==> config.mk <==
export PLATFORM = ihp-sg13g2
export DESIGN_NAME = tero_scan_ctrl
export DESIGN_NICKNAME = d
export VERILOG_FILES = /design/src/rtl/tero_pkg.sv /design/src/rtl/tero_edge_counter.sv /design/src/rtl/tero_scan_ctrl.sv
export SDC_FILE = /design/constraint.sdc
export NUM_CORES = 1
export LEC_CHECK = 0
export CORE_ASPECT_RATIO = 0.75
export CORE_MARGIN = 20
export CORE_UTILIZATION = 60
export CTS_BUF_LIST = sg13g2_buf_8
export CTS_CLUSTER_DIAMETER = 30
export DETAILED_ROUTE_END_ITERATION = 8
export DONT_BUFFER_PORTS = 1
export HOLD_SLACK_MARGIN = 0.12
export PLACE_DENSITY = 0.84
export SKIP_CTS_REPAIR_TIMING = 1
export SKIP_LAST_GASP = 1
export SLEW_MARGIN = 20
export SYNTH_ARGS = -nofsm -noshare
export SYNTH_HDL_FRONTEND = slang
export SYNTH_SLANG_ARGS = --single-unit
==> constraint.sdc <==
create_clock -name clk -period 1.85 [get_ports clk]
set_input_delay 0.185 -clock clk [delete_from_list [all_inputs] [get_ports clk]]
set_output_delay 0.185 -clock clk [all_outputs]
set_load 0.005 [all_outputs]
==> src/rtl/tero_pkg.sv <==
`default_nettype none
// ============================================================================
// Module      : tero_pkg
// Description : Shared FSM state encoding and default parameter values for
//               the TERO scan controller.
// Revision    : 1.0 - initial release
// ============================================================================
package tero_pkg;

    // Default configuration values
    localparam int c_DEF_N_TERO_BITS    = 5;
    localparam int c_DEF_CHALLENGE_BITS = 4;
    localparam int c_DEF_CNT_BITS       = 16;
    localparam int c_DEF_SETTLE_CYCLES  = 16;
    localparam int c_DEF_WINDOW_CYCLES  = 1024;

    // Scan FSM states, explicitly sized and encoded
    typedef enum logic [2:0] {
        IDLE    = 3'd0,
        SETTLE  = 3'd1,
        MEASURE = 3'd2,
        STORE   = 3'd3,
        DONE    = 3'd4
    } tero_state_e;

    // Larger of two integers, used to size the phase timer
    function automatic int max2(input int a, input int b);
        return (a > b) ? a : b;
    endfunction

endpackage
`default_nettype wire

==> src/rtl/tero_edge_counter.sv <==
`default_nettype none
// ============================================================================
// Module      : tero_edge_counter
// Description : CNT_BITS-wide saturating counter with synchronous clear and
//               count enable. Clear has priority over counting.
// Revision    : 1.0 - initial release
// ============================================================================
module tero_edge_counter
    import tero_pkg::*;
#(
    parameter int CNT_BITS = c_DEF_CNT_BITS
) (
    input  logic                clk,
    input  logic                reset,
    input  logic                clr,
    input  logic                cnt_en,
    output logic [CNT_BITS-1:0] count
);

    localparam logic [CNT_BITS-1:0] c_MAX = '1;

    logic [CNT_BITS-1:0] r_count;

    // Count enabled events, stick at all-ones instead of wrapping
    always_ff @(posedge clk) begin
        if (!reset) begin
            r_count <= '0;
        end else if (clr) begin
            r_count <= '0;
        end else if (cnt_en && (r_count != c_MAX)) begin
            r_count <= r_count + CNT_BITS'(1);
        end
    end

    assign count = r_count;

endmodule
`default_nettype wire

==> src/rtl/tero_scan_ctrl.sv <==
`default_nettype none
// ============================================================================
// Module      : tero_scan_ctrl
// Description : Scans all TEROs in challenge-offset pairs. Each TERO is
//               enabled, allowed to settle, then its oscillations are counted
//               over a fixed window. Within each pair, the first count
//               exceeding the second sets that pair's response bit.
//               Optional macro TERO_SCAN_DBG_EN adds cnt_dbg / cnt_dbg_valid
//               which expose each finished count during the STORE cycle.
// Revision    : 1.0 - initial release
// ============================================================================
module tero_scan_ctrl
    import tero_pkg::*;
#(
    parameter int N_TERO_BITS    = c_DEF_N_TERO_BITS,
    parameter int CHALLENGE_BITS = c_DEF_CHALLENGE_BITS,
    parameter int CNT_BITS       = c_DEF_CNT_BITS,
    parameter int SETTLE_CYCLES  = c_DEF_SETTLE_CYCLES,
    parameter int WINDOW_CYCLES  = c_DEF_WINDOW_CYCLES
) (
    input  logic                            clk,
    input  logic                            reset,
    input  logic                            start,
    input  logic [CHALLENGE_BITS-1:0]       challenge_in,
    input  logic                            tero_pulse,
    output logic [N_TERO_BITS-1:0]          tero_sel,
    output logic                            tero_en,
    output logic                            busy,
    output logic                            done,
    output logic [2**(N_TERO_BITS-1)-1:0]   response
`ifdef TERO_SCAN_DBG_EN
    ,
    output logic [CNT_BITS-1:0]             cnt_dbg,
    output logic                            cnt_dbg_valid
`endif
);

    localparam int c_N_TERO  = 2**N_TERO_BITS;
    localparam int c_N_PAIRS = c_N_TERO / 2;
    localparam int c_K_W     = (N_TERO_BITS > 1) ? N_TERO_BITS - 1 : 1;
    localparam int c_TMR_W   = $clog2(max2(SETTLE_CYCLES, WINDOW_CYCLES) + 1);

    localparam logic [c_TMR_W-1:0] c_SETTLE_LAST = c_TMR_W'(SETTLE_CYCLES - 1);
    localparam logic [c_TMR_W-1:0] c_WINDOW_LAST = c_TMR_W'(WINDOW_CYCLES - 1);
    localparam logic [c_K_W-1:0]   c_K_LAST      = c_K_W'(c_N_PAIRS - 1);

    tero_state_e            r_state;
    logic [c_TMR_W-1:0]     r_tmr;
    logic [c_K_W-1:0]       r_k;
    logic                   r_phase;    // 0 = first TERO of pair, 1 = second
    logic [N_TERO_BITS-1:0] r_chal;     // challenge already reduced mod N_TERO
    logic [CNT_BITS-1:0]    r_cnt_a;
    logic [c_N_PAIRS-1:0]   r_resp;

    logic [CNT_BITS-1:0]    w_count;
    logic [N_TERO_BITS-1:0] w_slot;
    logic                   w_clr;
    logic                   w_cnt_en;

    // Slot index 2k+phase; the addition below wraps modulo N_TERO
    assign w_slot   = N_TERO_BITS'({r_k, r_phase});
    assign w_clr    = (r_state == SETTLE);
    assign w_cnt_en = (r_state == MEASURE) && tero_pulse;

    tero_edge_counter #(
        .CNT_BITS (CNT_BITS)
    ) u_cnt (
        .clk    (clk),
        .reset  (reset),
        .clr    (w_clr),
        .cnt_en (w_cnt_en),
        .count  (w_count)
    );

    // Scan sequencing: settle, measure, store per TERO, then done
    always_ff @(posedge clk) begin
        if (!reset) begin
            r_state <= IDLE;
            r_tmr   <= '0;
            r_k     <= '0;
            r_phase <= 1'b0;
            r_chal  <= '0;
            r_cnt_a <= '0;
            r_resp  <= '0;
        end else begin
            case (r_state)
                IDLE: begin
                    if (start) begin
                        r_chal  <= N_TERO_BITS'(challenge_in);
                        r_k     <= '0;
                        r_phase <= 1'b0;
                        r_resp  <= '0;
                        r_tmr   <= '0;
                        r_state <= SETTLE;
                    end
                end
                SETTLE: begin
                    if (r_tmr == c_SETTLE_LAST) begin
                        r_tmr   <= '0;
                        r_state <= MEASURE;
                    end else begin
                        r_tmr <= r_tmr + c_TMR_W'(1);
                    end
                end
                MEASURE: begin
                    if (r_tmr == c_WINDOW_LAST) begin
                        r_tmr   <= '0;
                        r_state <= STORE;
                    end else begin
                        r_tmr <= r_tmr + c_TMR_W'(1);
                    end
                end
                STORE: begin
                    if (!r_phase) begin
                        r_cnt_a <= w_count;
                        r_phase <= 1'b1;
                        r_state <= SETTLE;
                    end else begin
                        // Strictly greater; a tie yields 0
                        r_resp[r_k] <= (r_cnt_a > w_count);
                        if (r_k == c_K_LAST) begin
                            r_state <= DONE;
                        end else begin
                            r_k     <= r_k + c_K_W'(1);
                            r_phase <= 1'b0;
                            r_state <= SETTLE;
                        end
                    end
                end
                DONE: begin
                    r_state <= IDLE;
                end
                default: begin
                    r_state <= IDLE;
                end
            endcase
        end
    end

    assign tero_sel = w_slot + r_chal;
    assign tero_en  = (r_state == SETTLE) || (r_state == MEASURE);
    assign busy     = (r_state != IDLE);
    assign done     = (r_state == DONE);
    assign response = r_resp;

`ifdef TERO_SCAN_DBG_EN
    // Expose the finished count only while it is being stored
    assign cnt_dbg_valid = (r_state == STORE);
    assign cnt_dbg       = cnt_dbg_valid ? w_count : '0;
`endif

endmodule
`default_nettype wire
==> run metrics, run 1 <==
outcome finished with violations; failing checks fanout limit; vias in the first global route between 3k and 4k; worst hold path type in2reg; P&R area growth vs syn 9.89%; kind of critical path reg2reg; CP Capture Type flip-flop; DRC 0; Max Slew Vio Count 0; Clk pin slew, worst setup/hold paths 30 ps; CP max-delay cell a221oi_1; pre-CTS setup slack 244 ps; die area ~0.023 mm^2; CP dominant cell by count a221oi_1; Worst path max stage delay about 250 ps; vias approximately 3.4k; most instantiated library cell after synthesis dfrbpq_1; IO Pins 32; Yosys cell types 37; antenna-violating nets left 0; DR WL Metal3 5.96 mm; Synth top area share 0.461; final WL roughly 13 mm; largest net degree at the start of global routing 24; GR Overflow Total 0; initial DRC count between 200 and 250; power per cell area 412 mW/mm^2; Yosys reg bits 71; diodes inserted 0; Placed Area just under 0.008 mm^2; Final Non-Filler Cells between 500 and 600; die width approximately 170 um; Setup WS post-layout between 150 and 200 ps; DR pass1 iterations 4; Max-cap violations 0; crit-path cells nand2b_1 > a221oi_1 > a21oi_1 > or2_1 > a221oi_1 > nand2_2 > buf_2 > o21ai_1; CTS tree done; initial antenna violation count 0; share of cells above drive strength 1 0.0490; worst-margin pin slew between 400 and 500 ps; RSZ-0062 raised after global routing no; mapped cell area ~0.0075 mm^2; sequential element share of the synthesized area 0.461; syn_area_per_cell 15.3 um^2; Clock Path Buffers 2; CTS buffer count 17; half-perimeter wire length after placement roughly 9.7 mm; Main synth FF type dfrbpq_1; row cnt 24; design area between 0.008 and 0.009 mm^2; data required time at the worst endpoint roughly 1900 ps; Final Core Density 0.707; nets 572; overall routing resource usage 0.0771; dpl cells approximately 540; I/O Buffers 0; clock net sink count between 70 and 80; well-tap cell count 0; Syn Inst Count between 400 and 500; Metal2 WL roughly 6.5 mm; Die H 137 um; Final setup viols 0; first-pass GRT wire length 20.8 mm; CP arrival approximately 1800 ps; average vias per placed instance between 5 and 6; Core Footprint between 0.01 and 0.015 mm^2; WL Metal4 approximately 370 um; crit path launch type flip-flop; Synth area leaders dfrbpq_1 46%, o21ai_1 5.4%, xnor2_1 5.0%; DR WL/cell 22.6 um; max-fanout violation count 2; most frequent cells after synthesis 71 x dfrbpq_1, 48 x nand2_1, 45 x o21ai_1; Pwr Total 3.41 mW; Clk Latency, worst-skew pair 230 ps; largest area contributor in the netlist dfrbpq_1; setup_tns 0 ps; hold slack between 100 and 150 ps; minimum clock period about 1700 ps; Clock Skew about 5.5 ps; Root Buffer Master buf_8; htree depth 4; worst-case vdd ir drop just under 4000 uV; Worst Path Max Fanout 8; final hold viol count 0; warnings from Yosys 1; relative slew slack 0.824; starting density of the core 0.644; Period Utilization, post-route 0.899; Leakage 250 nW; Max Freq between 0.6 and 0.7 GHz; RePlAce Congestion around 0.5
-- report_power, final --
group          internal (mW)  switching (mW)
clock                  0.682           0.425
combinational         0.0591           0.120
sequential              2.11          0.0179
total                   2.85           0.563
-- state kept, by name, summed over array words and instances (netlist names) --
name and cells:
r_chal 4, r_cnt_a 16, r_k 4, r_phase 1, r_state 3, r_tmr 11
response 16, u_cnt.count 16
-- path summary, 6_finish.rpt --
path	slack, ps	endpoint	from	cells past startpoint
hold reg to reg	300	r_tmr[9]	r_tmr[9]	2
setup / recovery	190	response[0]	u_cnt.count[8]	8
hold / removal	120	r_k[0]	reset	2
setup reg to reg	190	response[0]	u_cnt.count[8]	8
-- metal layers --
metal | part of all wire | up-vias | track usage
Metal1 | - | 1796 | -
Metal2 | 0.51 | 1526 | 0.185
Metal3 | 0.46 | 70 | 0.129
Metal4 | 0.028 | 5 | 0
Metal5 | 0.0040 | - | 0
-- layout make-up --
cell class	instances	area [um^2]
Sequential cell	71	3480
Tie cell	71	515
Inverter	17	94.3
Clock buffer	17	401
Clock inverter	9	49.0
Multi-Input combinational cell	362	3560
Timing Repair Buffer	24	187
Fill cell	560	3430
-- cells by family after synthesis --
family          share of synthesized area
other cells                      0.000963
compound gates                      0.125
simple gates                        0.251
xor+xnor                           0.0866
mux                               0.00963
flops                               0.461
buf+inv                            0.0655
-- worst max-delay path, delay by kind of cell, from the launching register on --
kind                   cells  cell delay [ps]
buffers and inverters      1              160
and+or+nand+nor            3              440
AOI/OAI and AO/OA          4              700
DFF                        1              230
-- cell usage in the layout, fill, tap and decap left out, types with 5 or more instances in the layout --
cell type | Yosys | layout
xnor2_1 | 26 | 26
nand2_1 | 48 | 48
nand4_1 | 9 | 9
tiehi | 1 | 71
nor2b_1 | 14 | 14
nor3_1 | 13 | 13
buf_1 | 28 | 21
nor2_1 | 41 | 41
xor2_1 | 19 | 19
a221oi_1 | 5 | 5
buf_8 | 1 | 17
dfrbpq_1 | 71 | 71
inv_1 | 16 | 25
nand2b_1 | 14 | 14
nand3_1 | 34 | 34
o21ai_1 | 45 | 45
and2_1 | 19 | 19
a21oi_1 | 40 | 40
No activity file was read; power rests on OpenSTA's default activity.
==> inputs of run 2 (changes only) <==
--- a/config.mk
+++ b/config.mk
@@ -13,7 +13,7 @@
 export DETAILED_ROUTE_END_ITERATION = 8
 export DONT_BUFFER_PORTS = 1
 export HOLD_SLACK_MARGIN = 0.12
-export PLACE_DENSITY = 0.84
+export PLACE_DENSITY = 0.79
 export SKIP_CTS_REPAIR_TIMING = 1
 export SKIP_LAST_GASP = 1
 export SLEW_MARGIN = 20
==> constraint.sdc (replaced) <==
create_clock -name clk -period 2.2 [get_ports clk]
set_input_delay 0.22 -clock clk [delete_from_list [all_inputs] [get_ports clk]]
set_output_delay 0.22 -clock clk [all_outputs]
set_load 0.005 [all_outputs]
==> run 2 against run 1 <==
The run still ends with fanout limit unresolved. Critical path depth unchanged. Power shrank 16%. Clock skew decreased by 2.1 ps. Global-route usage decreased by 0.097 points. Setup slack better by 340 ps. Critical endpoint is now response[2]. Largest cell class unchanged.
==> run metrics, run 2 (synthesis results as in run 1) <==
CP dominant cell by count a221oi_1 (unchanged); crit-path cells nand2b_1 > a221oi_1 > or3_1 > a21oi_2 > a221oi_1 > nand2_2 > buf_1 > o21ai_1 (was nand2b_1 > a221oi_1 > a21oi_1 > or2_1 > a221oi_1 > nand2_2 > buf_2 > o21ai_1); Core Footprint 0.0117 mm^2 (unchanged); cell count of the worst reg-to-reg path 8 (unchanged); share of cells above drive strength 1 0.0455 (was 0.0490); Critical Path Stages 8 (unchanged); average vias per placed instance 5.84 (was 5.95); Crit path max-delay family compound AO/OA/AOI/OAI gates (unchanged); dpl cells 543 (was 544); initial DRC count 219 (was 247); Die H 137 um (unchanged); CP max-delay cell a221oi_1 (unchanged); I/O Buffers 0 (unchanged); RSZ-0062 raised after global routing no (unchanged); well-tap cell count 0 (unchanged); diodes inserted 0 (unchanged); Setup WS post-layout 531 ps (was 187 ps); htree depth 4 (unchanged); vias in the first global route 3372 (was 3420); Leakage 247 nW (was 250 nW); Worst path max stage delay 290 ps (was 250 ps); failing checks fanout limit (unchanged); initial antenna violation count 0 (unchanged); Placed Area 0.00781 mm^2 (was 0.00782 mm^2); Clk Latency, worst-skew pair 220 ps (was 230 ps); Clock Skew 3.36 ps (was 5.46 ps); minimum clock period 1670 ps (was 1660 ps); clock net sink count 71 (unchanged); die area 0.0232 mm^2 (unchanged); Worst Path Max Fanout 8 (unchanged); die width 169 um (unchanged); overall routing resource usage 0.0761 (was 0.0771); relative slew slack 0.837 (was 0.824); worst hold path type in2reg (unchanged); row cnt 24 (unchanged); CP Capture Type flip-flop (unchanged); worst-case vdd ir drop 6200 uV (was 3910 uV); Final Non-Filler Cells 571 (unchanged); DR WL/cell 22.3 um (was 22.6 um); final WL 12.7 mm (was 12.9 mm); power per cell area 347 mW/mm^2 (was 412 mW/mm^2); RePlAce Congestion 0.492 (was 0.498); nets 572 (unchanged); Period Utilization, post-route 0.759 (was 0.899); antenna-violating nets left 0 (unchanged); largest net degree at the start of global routing 24 (unchanged); outcome finished with violations (unchanged); data required time at the worst endpoint 2290 ps (was 1940 ps); vias 3334 (was 3397); Final setup viols 0 (unchanged); final hold viol count 0 (unchanged); max-fanout violation count 2 (unchanged); first-pass GRT wire length 20.5 mm (was 20.8 mm); Max Slew Vio Count 0 (unchanged); most frequent cells in the layout 71 x dfrbpq_1, 71 x tiehi, 48 x nand2_1, 45 x o21ai_1, 41 x nor2_1 (unchanged); hold path cells 2 (unchanged); IO Pins 32 (unchanged); Max Freq 0.599 GHz (was 0.601 GHz); CP arrival 1760 ps (about the same); CP bufs+invs 1 (unchanged); DRC 0 (unchanged); Max-cap violations 0 (unchanged); Root Buffer Master buf_8 (unchanged); starting density of the core 0.644 (unchanged); kind of critical path reg2reg (unchanged); crit path launch type flip-flop (unchanged); CTS tree done (unchanged); pre-CTS setup slack 564 ps (was 244 ps); Final Core Density 0.708 (was 0.707); design area 0.00829 mm^2 (was 0.00828 mm^2); half-perimeter wire length after placement 9.47 mm (was 9.71 mm); setup_tns 0 ps (unchanged); Pwr Total 2.88 mW (was 3.41 mW); hold slack 134 ps (was 121 ps); fill count 573 (was 560); DR pass1 iterations 4 (unchanged); Clk pin slew, worst setup/hold paths 30 ps (about the same); P&R area growth vs syn 9.96% (was 9.89%); worst-margin pin slew 409 ps (was 442 ps); CTS buffer count 17 (unchanged); Clock Path Buffers 2 (unchanged); GR Overflow Total 0 (unchanged)
[run 2: changes by cell type in the layout (fill, tap and decap cells not counted), sizes merged]
cell         before  now
buf              40   39
dlygate4sd3       1    2
[run 2: worst register-to-register path: cells and delay by family (launching register included)]
kind / cells / stage delay, ps
AOI/OAI and AO/OA: 4 / 700
DFF: 1 / 220
and+or+nand+nor: 3 / 450
buffers and inverters: 1 / 190
[run 2: per-layer routing]
layer | global-route usage | vias to the layer above | share of wire | routed length [um]
Metal1 | - | 1784 | - | -
Metal2 | 0.183 | 1488 | 0.50 | 6400
Metal3 | 0.127 | 60 | 0.47 | 5920
Metal4 | 0 | 2 | 0.029 | 371
Metal5 | 0 | - | 0.0013 | 17
[run 2: final cells by class]
type / count / area, um^2 / share of cell area
tie: 71 / 515 / 0.0622
clock buffer: 17 / 401 / 0.0484
sequential: 71 / 3480 / 0.420
inverter: 17 / 94.3 / 0.0114
timing repair buffer: 24 / 192 / 0.0232
clock inverter: 9 / 49.0 / 0.00591
multi-input combinational: 362 / 3560 / 0.429
[run 2: worst paths after layout]
kind,end,start,slack [ps]
max,response[2],u_cnt.count[12],530
min,r_state[1],reset,130
max reg2reg,response[2],u_cnt.count[12],530
min reg2reg,response[0],response[0],300
[run 2: power by group]
part	internal, mW	switching, mW
Combinational	0.0498	0.101
Clock	0.574	0.367
Sequential	1.77	0.0160
Total	2.39	0.484
==> inputs of run 3 (changes only) <==
==> constraint.sdc (replaced) <==
create_clock -name clk -period 1.65 [get_ports clk]
set_input_delay 0.165 -clock clk [delete_from_list [all_inputs] [get_ports clk]]
set_output_delay 0.165 -clock clk [all_outputs]
set_load 0.005 [all_outputs]
==> run 3 against run 2 <==
The flow still finishes with violations (fanout limit). Critical path type unchanged. Highest routed layer unchanged. Clock-buffer cell count stayed put. Sequential share of layout area is 0.53 points lower. Power is 34% higher. Clock skew is 1.2 ps higher. Cell area is 1.3% higher. First-iteration DRC count is 15% lower. Maximum frequency is 8.0% higher.
==> run metrics, run 3 (synthesis results as in run 1) <==
outcome finished with violations (unchanged); failing checks fanout limit (unchanged); Max Freq 0.647 GHz (was 0.599 GHz); Clk pin slew, worst setup/hold paths 30 ps (about the same); worst-case vdd ir drop 8040 uV (was 6200 uV); htree depth 4 (unchanged); IO Pins 32 (unchanged); starting density of the core 0.644 (unchanged); minimum clock period 1550 ps (was 1670 ps); Final Core Density 0.717 (was 0.708); P&R area growth vs syn 11.4% (was 9.96%); Clock Skew 4.60 ps (was 3.36 ps); overall routing resource usage 0.0773 (was 0.0761); die width 169 um (unchanged); final WL 12.9 mm (was 12.7 mm); initial antenna violation count 0 (unchanged); power per cell area 458 mW/mm^2 (was 347 mW/mm^2); largest net degree at the start of global routing 24 (unchanged); CP Capture Type flip-flop (unchanged); CTS tree done (unchanged); RePlAce Congestion 0.491 (was 0.492); vias 3480 (was 3334); data required time at the worst endpoint 1740 ps (was 2290 ps); worst-margin pin slew 440 ps (was 409 ps); average vias per placed instance 5.97 (was 5.84); kind of critical path reg2reg (unchanged); dpl cells 553 (was 543); Clock Path Buffers 2 (unchanged); DR pass1 iterations 4 (unchanged); Period Utilization, post-route 0.937 (was 0.759); relative slew slack 0.824 (was 0.837); DR WL/cell 22.1 um (was 22.3 um); most frequent cells in the layout 71 x dfrbpq_1, 71 x tiehi, 48 x nand2_1, 45 x o21ai_1, 41 x nor2_1 (unchanged); clock net sink count 71 (unchanged); Core Footprint 0.0117 mm^2 (unchanged); final hold viol count 0 (unchanged); die area 0.0232 mm^2 (unchanged); Placed Area 0.00789 mm^2 (was 0.00781 mm^2); antenna-violating nets left 0 (unchanged); first-pass GRT wire length 21.0 mm (was 20.5 mm); Final Non-Filler Cells 583 (was 571); Multi-input gate area 0.00356 mm^2 (unchanged); crit path launch type flip-flop (unchanged); GR Overflow Total 0 (unchanged); worst hold path type in2reg (unchanged); CP arrival 1630 ps (was 1760 ps); Pwr Total 3.85 mW (was 2.88 mW); Final setup viols 0 (unchanged); initial DRC count 186 (was 219); WL Metal4 319 um (was 371 um); vias in the first global route 3467 (was 3372); CTS buffer count 17 (unchanged); Max-cap violations 0 (unchanged); Max Slew Vio Count 0 (unchanged); diodes inserted 0 (unchanged); Metal2 WL 6.48 mm (was 6.40 mm); row cnt 24 (unchanged); Clk Latency, worst-skew pair 230 ps (was 220 ps); I/O Buffers 0 (unchanged); nets 584 (was 572); DR WL Metal3 6.09 mm (was 5.92 mm); DRC 0 (unchanged); Register Area 0.00348 mm^2 (unchanged); Root Buffer Master buf_8 (unchanged); hold slack 141 ps (was 134 ps); well-tap cell count 0 (unchanged); half-perimeter wire length after placement 9.63 mm (was 9.47 mm); Die H 137 um (unchanged); max-fanout violation count 2 (unchanged); Leakage 244 nW (was 247 nW); share of cells above drive strength 1 0.0480 (was 0.0455); fill count 553 (was 573); design area 0.00840 mm^2 (was 0.00829 mm^2); Worst Path Max Fanout 8 (unchanged)
==> run 3: changes by cell type in the layout (fill, tap and decap cells not counted), sizes merged <==
cell and delta:
buf +11, dlygate4sd3 +1
==> run 3: per-layer routing <==
layer | GRT usage | share of wire | up-vias
Metal5 | 0 | 0.00016 | -
Metal4 | 0 | 0.025 | 2
Metal3 | 0.129 | 0.47 | 69
Metal2 | 0.186 | 0.50 | 1595
Metal1 | - | - | 1814
==> run 3: per-stage QoR <==
step                      setup WS (ps)  TNS [ps]
final                               104         0
after detailed placement           64.5         0
after CTS                          47.4         0
after floorplan                     269         0
after global placement              129         0
after global routing              -3.07     -4.37
==> run 3: layout make-up <==
class | count | area share
Tie cell | 71 | 0.0614
Clock buffer | 17 | 0.0478
Clock inverter | 9 | 0.00584
Multi-Input combinational cell | 362 | 0.424
Inverter | 17 | 0.0112
Sequential cell | 71 | 0.414
Timing Repair Buffer | 36 | 0.0354
==> run 3: where the power goes <==
part | internal, mW | switching [mW]
Sequential | 2.36 | 0.0179
Clock | 0.765 | 0.490
Combinational | 0.0711 | 0.142
==> run 3: critical path: stages (launching register included) <==
cell,delay (ps)
dfrbpq_1,220
nand2b_1,110
a221oi_1,210
a21oi_1,120
or2_1,130
a221oi_1,140
buf_2,130
nand2_2,110
buf_4,130
o21ai_1,100
==> run 3: final timing paths <==
path,slack [ps],from,depth (start not counted),to
max,100,u_cnt.count[8],9,response[7]
min,140,challenge_in[0],2,r_chal[0]
max reg2reg,100,u_cnt.count[8],9,response[7]
min reg2reg,300,response[2],2,response[2]
